--- config.mk ---
export PLATFORM = ihp-sg13g2
export DESIGN_NAME = seq_detector_param
export DESIGN_NICKNAME = d
export VERILOG_FILES = /design/src/rtl/seq_det_pkg.sv /design/src/rtl/seq_detector_param_sat_counter.sv /design/src/rtl/seq_detector_param.sv
export SDC_FILE = /design/constraint.sdc
export NUM_CORES = 1
export LEC_CHECK = 0
export BUFFER_PORTS_ARGS = -buffer_cell sg13g2_buf_2
export CAP_MARGIN = 0
export CORE_AREA = 18 18 81 84
export DETAILED_ROUTE_END_ITERATION = 8
export DIE_AREA = 0 0 99 102
export GPL_TIMING_DRIVEN = 0
export PLACE_DENSITY_LB_ADDON = 0.3
export SLEW_MARGIN = 20
export SYNTH_ARGS = -nofsm -noshare
export SYNTH_HDL_FRONTEND = slang
export SYNTH_HIERARCHICAL = 1
export SYNTH_SLANG_ARGS = --single-unit
--- constraint.sdc ---
create_clock -name clk -period 3.35 [get_ports clk]
set_clock_uncertainty 0.05 [all_clocks]
set_input_delay 0.5025 -clock clk [delete_from_list [all_inputs] [get_ports clk]]
set_output_delay 0.5025 -clock clk [all_outputs]
set_load 0.1 [all_outputs]
--- src/rtl/seq_det_pkg.sv ---
// Shared definitions for the parametrised serial sequence detector:
// overlap-mode encodings, default pattern settings and a small helper
// for the history fill counter.
package seq_det_pkg;

    localparam logic       MODE_NOOVL      = 1'b0;
    localparam logic       MODE_OVL        = 1'b1;
    localparam int         DEFAULT_PAT_W   = 4;
    localparam logic [3:0] DEFAULT_PATTERN = 4'b0110;

    // Increment a fill count, saturating at the pattern length.
    function automatic int unsigned fill_step(input int unsigned fill, input int unsigned pat_w);
        fill_step = (fill >= pat_w) ? pat_w : fill + 32'd1;
    endfunction

endpackage

--- src/rtl/seq_detector_param_sat_counter.sv ---
// Clear-priority saturating up-counter used for the detector's match count.
// Reset and clear both force zero; clear beats a simultaneous increment.
module sat_counter #(
    parameter int CNT_W = 8
) (
    input  logic             clk,
    input  logic             reset,
    input  logic             inc,
    input  logic             clr,
    output logic [CNT_W-1:0] q
);

    localparam logic [CNT_W-1:0] CNT_MAX = {CNT_W{1'b1}};
    localparam logic [CNT_W-1:0] CNT_ONE = {{(CNT_W-1){1'b0}}, 1'b1};

    logic [CNT_W-1:0] cnt_r;

    // Count register: reset, then clear, then saturating increment.
    always_ff @(posedge clk) begin
        if (reset) begin
            cnt_r <= {CNT_W{1'b0}};
        end else if (clr) begin
            cnt_r <= {CNT_W{1'b0}};
        end else if (inc && (cnt_r != CNT_MAX)) begin
            cnt_r <= cnt_r + CNT_ONE;
        end else begin
            cnt_r <= cnt_r;
        end
    end

    assign q = cnt_r;

endmodule

--- src/rtl/seq_detector_param.sv ---
// Programmable serial sequence detector. Shifts qualified input bits into a
// history register, tracks how many of those bits are valid, and raises a
// registered one-cycle pulse when the full history equals the loaded pattern.
// Overlapping or non-overlapping matching is selectable each cycle.
module seq_detector_param
    import seq_det_pkg::*;
#(
    parameter int               PAT_W   = DEFAULT_PAT_W,
    parameter logic [PAT_W-1:0] PATTERN = PAT_W'(DEFAULT_PATTERN),
    parameter int               CNT_W   = 8
) (
    input  logic             clk,
    input  logic             reset,
    input  logic             x,
    input  logic             en,
    input  logic             ovl,
    input  logic             pat_load,
    input  logic [PAT_W-1:0] pat_in,
    input  logic             cnt_clr,
    output logic             z,
    output logic [CNT_W-1:0] match_cnt
);

    localparam int               FILL_W    = $clog2(PAT_W + 1);
    localparam logic [FILL_W-1:0] FILL_FULL = FILL_W'(PAT_W);
    localparam logic [FILL_W-1:0] FILL_ZERO = {FILL_W{1'b0}};

    logic [PAT_W-1:0]  pat_r;
    logic [PAT_W-1:0]  hist_r;
    logic [FILL_W-1:0] fill_r;
    logic              z_r;

    logic [PAT_W-1:0]  next_hist_s;
    logic [FILL_W-1:0] next_fill_s;
    logic              match_s;

    // Next history/fill and the match decision for the current edge.
    always_comb begin
        next_hist_s = {hist_r[PAT_W-2:0], x};
        next_fill_s = FILL_W'(fill_step(32'(fill_r), 32'(PAT_W)));
        match_s     = 1'b0;
        if (en && !pat_load) begin
            match_s = (next_fill_s == FILL_FULL) && (next_hist_s == pat_r);
        end else begin
            match_s = 1'b0;
        end
    end

    // Pattern, history, fill and match-pulse registers; load beats data.
    always_ff @(posedge clk) begin
        if (reset) begin
            pat_r  <= PATTERN;
            hist_r <= {PAT_W{1'b0}};
            fill_r <= FILL_ZERO;
            z_r    <= 1'b0;
        end else if (pat_load) begin
            pat_r  <= pat_in;
            hist_r <= {PAT_W{1'b0}};
            fill_r <= FILL_ZERO;
            z_r    <= 1'b0;
        end else if (en) begin
            hist_r <= next_hist_s;
            // Non-overlap mode forgets the matched bits so a full new pattern is needed.
            fill_r <= (match_s && (ovl == MODE_NOOVL)) ? FILL_ZERO : next_fill_s;
            z_r    <= match_s;
        end else begin
            // Idle cycle: history is held, no pulse.
            z_r    <= 1'b0;
        end
    end

    sat_counter #(
        .CNT_W (CNT_W)
    ) u_match_cnt (
        .clk   (clk),
        .reset (reset),
        .inc   (match_s),
        .clr   (cnt_clr),
        .q     (match_cnt)
    );

    assign z = z_r;

endmodule
# Word level (Yosys, flattened, before mapping)
# Index checks and enable logic that the tools add are counted.
[op_classes]
bitwise = 2
muxes = 3
div = 0
n_mul = 0
magnitude_cmp = 1
n_addsub = 2
eq_ne = 3
reduce_logical = 8
n_shift = 0
[ops]
columns = ["cell", "count"]
rows = [
  ["8-bit by 1-bit adder with 8-bit output (second input constant)", 1],
  ["8-bit inequality test (second input constant)", 1],
  ["3-bit 2-to-1 mux", 2],
  ["4-bit equality test", 1],
  ["1-bit logical AND", 4],
  ["2-bit OR reduction", 2],
  ["3-bit by 1-bit adder with 3-bit output (second input constant)", 1],
  ["3-bit equality test (second input constant)", 1],
  ["3-bit greater-or-equal comparator (second input constant)", 1],
  ["3-bit OR reduction", 1],
  ["1-bit inverter", 2],
  ["1-bit logical NOT", 1],
  ["1-bit 2-to-1 mux", 1],
]
[word_totals]
memories = 0
out_inout_bits = 9
latchBits = 0
ff_bits = 19
ram_bits = 0
romBits = 0

# Logic depth before layout (Yosys ltp)
# Gate-level depths: netlist (run 1).
[logic_depth]
ltp_word = 7
mapped_depth = 8
depth_no_buf = 6

# Modules after synthesis
# The synthesis (run 1) kept the hierarchy.
[modules_own_cells]
columns = ["mod", "cells_per_inst", "n_inst", "area_each_um2"]
rows = [
  ["seq_detector_param", 59, 1, 1081.4],
  ["sat_counter", 46, 1, 772.9],
]

# Worst setup path after synthesis (run 1)
# No wires, ideal clock.
[synth_path]
kind = "input-to-reg"
from = "in en"
to = "reg u_match_cnt.cnt_r[6], in the netlist u_match_cnt/q[6]"
setup_time_ps = 123
n_path_buf = 2
t_required_ps = 3177
stages = 8
arrival_ps = 1264
path_slack_ps = 1913
cell_sequence = "buf_16 > inv_8 > nor4_2 > and2_1 > and3_1 > buf_8 > and4_1 > nor3_1"
[synth_via]
elab_chain_len = 3
[synth_lines]
columns = ["item", "line", "source"]
rows = [
  ["from (decl)", "seq_detector_param.sv:15", "input logic en,"],
  ["1-bit logical AND", "seq_detector_param.sv:42", "if (en && !pat_load) begin"],
  ["1-bit 2-to-1 mux", "seq_detector_param.sv:42", ""],
  ["net match_s", "seq_detector_param.sv:35", "logic match_s;"],
  ["1-bit logical AND", "seq_detector_param_sat_counter.sv:24", "end else if (inc && (cnt_r != CNT_MAX)) begin"],
  ["to (signal assigned)", "seq_detector_param_sat_counter.sv:23", "cnt_r <= {CNT_W{1'b0}};"],
  ["to (signal assigned)", "seq_detector_param_sat_counter.sv:25", "cnt_r <= cnt_r + CNT_ONE;"],
  ["to (signal assigned)", "seq_detector_param_sat_counter.sv:27", "cnt_r <= cnt_r;"],
  ["to (decl)", "seq_detector_param_sat_counter.sv:16", "logic [CNT_W-1:0] cnt_r;"],
]
# The timed path passes the listed nets, and every way through them passes these cells.
# A chain may end at the register's enable or synchronous reset.

# Final worst setup path (run 1)
# Ends and elaborated chain as after synthesis.

==> flow_metrics.py, run 1 <==
metrics = {
    "outcome": {
        "status": "completed",
    },
    "clock_tree": {
        "cts_max_level": 2,
        "path_clk_slew_ps": 60,
        "cts-root-buf": "buf_2",
        "postCtsHoldBufs": 0,
        "insertion_delay_ps": 190,
        "post_cts.repair.setup_buffers": 0,
        "cts_buffers": 5,
        "cts_resized": 0,
        "clockBufferDepth": 2,
        "clock_sinks": 19,
        "cts_tree": "built",
    },
    "power_and_ir_drop": {
        "power_frac_clock": 0.188,
        "p_int_w": 0.000349,
        "p_leak_nw": 122,
        "power_switching_w": 0.0000597,
        "p_comb_frac": 0.057,
        "p_sw_frac": 0.146,
        "p_per_area_nw_per_um2": 186,
        "p_seq_frac": 0.755,
        "ir_drop_mv": 1.57,
        "power.total_w": 0.000409,
    },
    "timing": {
        "fin_crit_sh": 0.496,
        "fmax_ghz": 0.602,
        "relSlewSlack": 0.912,
        "fin_crit_ps": 1660,
        "setup-tns-final_ps": 0,
        "setup_viol": 0,
        "slew_violations": 0,
        "drv_fanout": 0,
        "rsz0062_at_grt": "false",
        "hold_violations": 0,
        "worst_pin_slew_ps": 219,
    },
    "floorplan": {
        "dieArea_sq_um": 10100,
        "die_y_microns": 102,
        "n_tap_cell": 0,
        "io_pins": 20,
        "fp-row-count": 17,
        "die_w_microns": 99,
        "start_util": 0.462,
        "core_sq_um": 4010,
    },
    "logic_synthesis": {
        "synth_cell_types": 29,
        "synth_warnings": 4,
        "synth_seq_cells": 19,
        "netlist_instances": 105,
        "syn_area_per_cell_sq_um": 17.7,
        "synthTopCellsByArea": "dfrbpq_1 (50%), a21oi_1 (7.3%), nand2_1 (4.7%), and3_1 (3.4%), xor2_1 (3.1%)",
        "ys_seq_area_frac": 0.502,
        "synth.largest_area_cell": "dfrbpq_1",
        "synth.top_cell.area_share": 0.502,
        "synth_area_sq_um": 1850,
    },
    "grt": {
        "track_usage": 0.0456,
        "grt_pass1_wl_mm": 4.87,
        "grt_pass1_vias": 847,
        "overflow": 0,
        "grt_max_degree": 9,
        "antenna_found_initial": 0,
    },
    "drt": {
        "drc": 0,
        "ant_nets": 0,
        "wl_per_cell_microns": 18.9,
        "wl_mm": 2.79,
        "vias": 785,
        "drt_iter0_drc": 39,
        "drtPass1Iterations": 4,
        "via_per_inst": 5.30,
    },
    "setup_path": {
        "cp.required_ps": 3380,
        "crit_path_end_kind": "register",
        "crit_fanout": 8,
        "crit_type": "input port to register",
        "worstPathArrival_ps": 1690,
        "crit_path_start_kind": "input port",
    },
    "final_layout": {
        "most-common-layout-cells": "buf_2 (23), dfrbpq_1 (19), tiehi (19)",
        "layout.nets": 160,
        "seq_area_sq_um": 931,
        "drive_gt1_frac": 0.203,
        "fill_cells": 232,
        "antenna_cells": 0,
        "multi_input_area_sq_um": 766,
        "final_common_cell": "buf_2",
        "area_delta_synth_final_pct": 18.9,
    },
    "min_path": {
        "min_path_type": "register to register",
    },
    "placed_design": {
        "io_buffers": 17,
        "globalplace.congestion": 0.490,
        "dpl.hpwl_mm": 2.22,
    },
    "job": {
        "max-cap-violations": 0,
    },
}
==> cells in the mapped netlist <==
library cell / n
dfrbpq_1: 19
a21oi_1: 15
nand2_1: 12
nor3_1: 6
and3_1: 5
nand3_1: 5
or2_1: 4
xor2_1: 4
and2_1: 3
and4_1: 3
inv_1: 3
nor2_1: 3
o21ai_1: 3
buf_8: 2
mux2_1: 2
nand2b_1: 2
tiehi: 2
a21oi_2: 1
a221oi_1: 1
buf_1: 1
buf_16: 1
buf_2: 1
inv_8: 1
nand3b_1: 1
nand4_1: 1
nor2b_1: 1
nor3_2: 1
nor4_1: 1
nor4_2: 1
==> stage by stage <==
stage / setup WS [ps] / cell area [sq um] / utilization / hold slack, ps / cells
floorplan: 1910 / 1980 / - / 233 / 122
global placement: 1800 / 2130 / 0.532 / 249 / 139
detailed placement: 1490 / 2150 / 0.537 / 257 / 142
CTS: 1700 / 2200 / 0.550 / 268 / 148
global route: 1570 / 2200 / 0.550 / 301 / 148
finish: 1690 / 2200 / 0.550 / 268 / 148
==> logic make-up after synthesis <==
kind of cell	share of synthesized area
AO/OA/AOI/OAI	0.104
XOR/XNOR	0.0313
buffers and inverters	0.0773
flip-flops	0.502
multiplexers	0.0196
other	0.00783
AND/OR/NAND/NOR	0.258
==> layout make-up <==
type	count	area share
Multi-Input combinational cell	75	0.347
Clock buffer	5	0.0206
Sequential cell	19	0.422
Inverter	4	0.0156
Clock inverter	1	0.00247
Timing Repair Buffer	20	0.0798
Tie cell	19	0.0626
Buffer	5	0.0494
==> sequential cells by signal, indices dropped and copies added, names as in the netlist <==
name / flops
z: 1
fill_r: 3
pat_r: 4
u_match_cnt/q: 8
hist_r: 3
==> layer usage <==
| layer | up-vias | routed length [microns] | GRT usage |
|---|---|---|---|
| Metal2 | 336 | 1570 | 0.118 |
| Metal4 | 0 | 31 | 0 |
| Metal5 | - | 0 | 0 |
| Metal1 | 445 | - | - |
| Metal3 | 4 | 1190 | 0.0687 |
==> final timing paths <==
check,from,to,slack [ps],cells past startpoint
max,en,u_match_cnt/q[6]$_SDFFE_PP0P_,1690,10
min,pat_r[0]$_SDFFE_PP0P_,pat_r[0]$_SDFFE_PP0P_,270,2
max reg2reg,fill_r[0]$_SDFFE_PP0P_,u_match_cnt/q[6]$_SDFFE_PP0P_,1960,8
min reg2reg,pat_r[0]$_SDFFE_PP0P_,pat_r[0]$_SDFFE_PP0P_,270,2
==> worst max-delay path, stage by stage <==
cell,delay (ps)
buf_16,50
buf_1,190
inv_8,60
nor4_2,150
and2_1,150
and3_1,150
buf_8,80
buf_1,140
and4_1,180
nor3_1,40
==> power groups by stage <==
stage                     Clock (W)  Sequential (W)  Combinational (W)
after floorplan                   0        0.000313          0.0000165
after global placement            0        0.000314          0.0000221
after detailed placement          0        0.000314          0.0000233
after CTS                 0.0000811        0.000309          0.0000233
after global routing      0.0000907        0.000308          0.0000265
final                     0.0000769        0.000309          0.0000234
Power figures use the tool's default switching activity.
==> inputs of run 2 (changes only) <==
clock period = 1.4 ns   (was 3.35 ns; I/O delays follow)
==> flow_metrics.py, run 2 (same netlist as run 1, synthesis figures left out) <==
metrics = {
    "outcome": {
        "status": "completed",
    },
    "final_layout": {
        "largest_register_ff_count": 8,
        "drive_gt1_frac": 0.222,
        "most-common-layout-cells": "buf_2 (24), tiehi (19), dfrbpq_1 (17)",
        "layout.nets": 165,
        "antenna_cells": 0,
        "multi_input_area_sq_um": 767,
        "seq_area_sq_um": 934,
        "final_common_cell": "buf_2",
        "area_delta_synth_final_pct": 21.2,
        "fill_cells": 231,
    },
    "clock_tree": {
        "cts-root-buf": "buf_2",
        "clock_sinks": 19,
        "cts_buffers": 5,
        "postCtsHoldBufs": 0,
        "cts_tree": "built",
        "path_clk_slew_ps": 60,
        "clockBufferDepth": 2,
        "insertion_delay_ps": 190,
        "cts_max_level": 2,
    },
    "placed_design": {
        "io_buffers": 17,
        "dpl.hpwl_mm": 2.22,
        "globalplace.congestion": 0.490,
    },
    "drt": {
        "metal4WireLength_microns": 53,
        "drc": 0,
        "via_per_inst": 5.27,
        "wl_per_cell_microns": 19.1,
        "drt_iter0_drc": 41,
        "ant_nets": 0,
        "vias": 807,
        "wl_mm": 2.93,
        "wl_metal3_mm": 1.19,
        "metal2_length_mm": 1.69,
        "drtPass1Iterations": 4,
    },
    "timing": {
        "fin_crit_sh": 0.918,
        "relSlewSlack": 0.913,
        "drv_fanout": 0,
        "fmax_ghz": 0.778,
        "fin_crit_ps": 1280,
        "setup-tns-final_ps": 0,
        "worst_pin_slew_ps": 219,
        "slew_violations": 0,
        "hold_violations": 0,
        "setup_viol": 0,
    },
    "grt": {
        "track_usage": 0.0456,
        "antenna_found_initial": 0,
        "grt_pass1_vias": 847,
        "overflow": 0,
        "grt_pass1_wl_mm": 4.87,
        "grt_max_degree": 9,
    },
    "floorplan": {
        "die_y_microns": 102,
        "fp-row-count": 17,
        "start_util": 0.462,
        "n_tap_cell": 0,
        "core_sq_um": 4010,
        "io_pins": 20,
        "die_w_microns": 99,
        "dieArea_sq_um": 10100,
    },
    "setup_path": {
        "crit_slowest_cell": "buf_1",
        "worstPathArrival_ps": 1300,
        "cp_cell_sequence": "buf_16 -> buf_1 -> inv_8 -> nor4_2 -> and2_2 -> and3_1 -> buf_8 -> buf_2 -> nand3_1 -> a21oi_1",
        "crit_path_end_kind": "register",
        "crit_fanout": 8,
        "crit_type": "input port to register",
        "critPathMaxStageDelay_ps": 200,
        "crit_path_start_kind": "input port",
        "cp.required_ps": 1420,
    },
    "power_and_ir_drop": {
        "p_comb_frac": 0.060,
        "p_int_w": 0.000838,
        "p_seq_frac": 0.753,
        "p_leak_nw": 120,
        "power_switching_w": 0.000144,
        "power_frac_clock": 0.187,
        "p_per_area_nw_per_um2": 437,
        "power.total_w": 0.000982,
        "ir_drop_mv": 3.70,
        "p_sw_frac": 0.147,
    },
    "job": {
        "max-cap-violations": 0,
    },
    "min_path": {
        "min_path_type": "input port to register",
    },
}
## run 2: changes by cell type in the layout (fill, tap and decap cells not counted)
cell      delta
dfrbpq_2     +2
and2_2       +1
dfrbpq_1     -2
buf_2        +1
buf_1        +4
and2_1       -1
## run 2: worst paths after layout
check	start	endpoint	slack, ps	cells after the start
hold / removal	pat_in[0]	pat_r[0]$_SDFFE_PP0P_	140	3
setup reg to reg	fill_r[1]$_SDFFE_PP0P_	u_match_cnt/q[7]$_SDFFE_PP0P_	120	8
setup / recovery	en	u_match_cnt/q[7]$_SDFFE_PP0P_	120	10
hold reg to reg	pat_r[0]$_SDFFE_PP0P_	pat_r[0]$_SDFFE_PP0P_	270	2
## run 2: layout make-up
type	instances	share of cell area
clock inverter	1	0.00242
sequential	19	0.416
buffer	5	0.0484
multi-input combinational	75	0.341
clock buffer	5	0.0202
timing repair buffer	25	0.0952
tie	19	0.0613
inverter	4	0.0153
## run 2: layer usage
layer | GRT usage | share of wire | vias up
Metal5 | 0 | 0 | -
Metal4 | 0 | 0.018 | 0
Metal3 | 0.0687 | 0.41 | 6
Metal2 | 0.118 | 0.58 | 346
Metal1 | - | - | 455
## run 2: timing repair
| item | in CTS | in global routing |
|---|---|---|
| resized for setup | 0 | 4 |
| setup buffers | 0 | 5 |
| setup endpoints to repair | 0 | 6 |
## run 2: critical path, delay by kind of cell
kind | cells | cell delay (ps)
compound gates | 1 | 90
buf+inv | 5 | 490
simple gates | 4 | 510
## run 2: power groups by stage
stage,clock (W),sequential (W),combinational [W]
CTS,0.000194,0.000738,0.0000557
global placement,0,0.000751,0.0000528
global route,0.000217,0.000738,0.0000657
finish,0.000184,0.000740,0.0000584
detailed placement,0,0.000751,0.0000557
floorplan,0,0.000750,0.0000394
## run 2: per-stage QoR
stage	cell area (sq um)	std cells	util	setup slack [ps]	hold WS [ps]
3_5_place_dp	2150	142	0.537	-169	257
5_1_grt	2250	153	0.561	-13.2	116
2_1_floorplan	1980	122	-	255	213
4_1_cts	2200	148	0.550	13.9	131
6_report	2250	153	0.561	115	138
3_3_place_gp	2130	139	0.532	138	249
==> inputs of run 3 (changes only) <==
HOLD_SLACK_MARGIN = 0.06   (was default)
clock period = 1.41 ns   (was 1.4 ns; I/O delays follow)
==> flow_metrics.py, run 3 (same netlist as run 1, synthesis figures left out) <==
metrics = {
    "clock_tree": {
        "cts-root-buf": "buf_2",
        "insertion_delay_ps": 190,
        "cts_tree": "built",
        "clockBufferDepth": 2,
        "cts_max_level": 2,
        "path_clk_slew_ps": 60,
        "cts_buffers": 5,
        "postCtsHoldBufs": 0,
        "clock_sinks": 19,
    },
    "setup_path": {
        "crit_family": "simple AND/OR/NAND/NOR gates",
        "crit_fanout": 8,
        "critPathMaxStageDelay_ps": 190,
        "worstPathArrival_ps": 1320,
        "crit_path_start_kind": "input port",
        "reg2reg_slack_ps": 120,
        "crit_path_end_kind": "register",
        "cp_cell_sequence": "buf_16 -> buf_1 -> inv_8 -> nor4_2 -> and2_2 -> and3_1 -> buf_8 -> buf_2 -> nand3_1 -> a21oi_1",
        "crit_type": "input port to register",
        "worst-path-buf-inv": 5,
        "cp.required_ps": 1430,
        "crit_slowest_cell": "buf_1",
    },
    "timing": {
        "fin_crit_sh": 0.925,
        "setup_viol": 0,
        "fin_crit_ps": 1300,
        "worst_pin_slew_ps": 219,
        "slew_violations": 0,
        "relSlewSlack": 0.913,
        "hold_violations": 0,
        "fmax_ghz": 0.767,
        "drv_fanout": 0,
    },
    "outcome": {
        "status": "completed",
    },
    "floorplan": {
        "die_y_microns": 102,
        "n_tap_cell": 0,
        "fp-row-count": 17,
        "dieArea_sq_um": 10100,
        "die_w_microns": 99,
        "start_util": 0.462,
        "io_pins": 20,
        "core_sq_um": 4010,
    },
    "drt": {
        "wl_per_cell_microns": 19.2,
        "drt_iter0_drc": 33,
        "drtPass1Iterations": 4,
        "ant_nets": 0,
        "wl_mm": 2.86,
        "via_per_inst": 5.31,
        "vias": 791,
        "drc": 0,
    },
    "grt": {
        "track_usage": 0.0456,
        "grt_pass1_vias": 847,
        "grt_max_degree": 9,
        "antenna_found_initial": 0,
        "grt_pass1_wl_mm": 4.87,
        "overflow": 0,
    },
    "power_and_ir_drop": {
        "p_sw_frac": 0.146,
        "power_frac_clock": 0.188,
        "p_seq_frac": 0.755,
        "p_leak_nw": 121,
        "ir_drop_mv": 3.72,
        "power_switching_w": 0.000142,
        "p_comb_frac": 0.057,
        "p_per_area_nw_per_um2": 439,
        "p_int_w": 0.000831,
    },
    "min_path": {
        "min_path_type": "input port to register",
    },
    "final_layout": {
        "layout.nets": 161,
        "antenna_cells": 0,
        "largest_register_ff_count": 8,
        "most-common-layout-cells": "buf_2 (24), tiehi (19), dfrbpq_1 (17)",
        "final_common_cell": "buf_2",
        "fill_cells": 233,
        "area_delta_synth_final_pct": 19.7,
        "postLayoutCoreUtil": 0.553,
        "fin_cells": 149,
        "drive_gt1_frac": 0.228,
    },
    "job": {
        "max-cap-violations": 0,
    },
    "placed_design": {
        "io_buffers": 17,
        "dpl.hpwl_mm": 2.22,
        "placed_cells": 142,
        "globalplace.congestion": 0.490,
    },
}
[run 3: through the flow]
stage | cell area (sq um) | hold slack, ps | worst slack [ps] | setup TNS, ps | total power (W)
2_1_floorplan | 1980 | 214 | 264 | 0 | 0.000783
3_3_place_gp | 2130 | 249 | 146 | 0 | 0.000798
3_5_place_dp | 2150 | 257 | -160 | -813 | 0.000801
4_1_cts | 2200 | 132 | 23.9 | 0 | 0.000981
5_1_grt | 2220 | 118 | -16.7 | -21.9 | 0.00101
6_report | 2220 | 139 | 106 | 0 | 0.000973
[run 3: layer usage]
| layer | routed length, microns | share of wire | up-vias | global-route usage |
|---|---|---|---|---|
| Metal5 | 0 | 0 | - | 0 |
| Metal4 | 33 | 0.012 | 0 | 0 |
| Metal3 | 1190 | 0.42 | 8 | 0.0687 |
| Metal2 | 1630 | 0.57 | 335 | 0.118 |
| Metal1 | - | - | 448 | - |
[run 3: power groups by stage]
stage | clock network, W | registers, W | logic (W)
after CTS | 0.000193 | 0.000733 | 0.0000553
final | 0.000183 | 0.000735 | 0.0000559
after global placement | 0 | 0.000745 | 0.0000524
after detailed placement | 0 | 0.000746 | 0.0000553
after global routing | 0.000216 | 0.000733 | 0.0000631
after floorplan | 0 | 0.000744 | 0.0000391
[run 3: worst min-delay path, stage by stage]
cell and delay [ps]:
buf_2 60, nand2_1 30, a21oi_1 50
[run 3: final timing paths]
kind | from | endpoint | cells after the start
setup / recovery | en | u_match_cnt/q[7]$_SDFFE_PP0P_ | 10
hold / removal | pat_in[0] | pat_r[0]$_SDFFE_PP0P_ | 3
setup reg to reg | hist_r[2]$_SDFFE_PP0P_ | u_match_cnt/q[7]$_SDFFE_PP0P_ | 8
hold reg to reg | pat_r[0]$_SDFFE_PP0P_ | pat_r[0]$_SDFFE_PP0P_ | 2
[run 3: timing repair]
item                                    CTS  global route
setup buffers                             0             1
gates resized for setup                   0             4
endpoints found under the setup margin    0             6
[run 3: layout make-up]
type | count | area (sq um) | share of cell area
flip-flops and latches | 19 | 934 | 0.421
multi-input cells | 75 | 767 | 0.346
repair buffers | 21 | 185 | 0.0834
tie cells | 19 | 138 | 0.0621
plain buffers | 5 | 109 | 0.0491
clock buffers | 5 | 45.4 | 0.0204
inverters | 4 | 34.5 | 0.0155
clock inverters | 1 | 5.44 | 0.00245
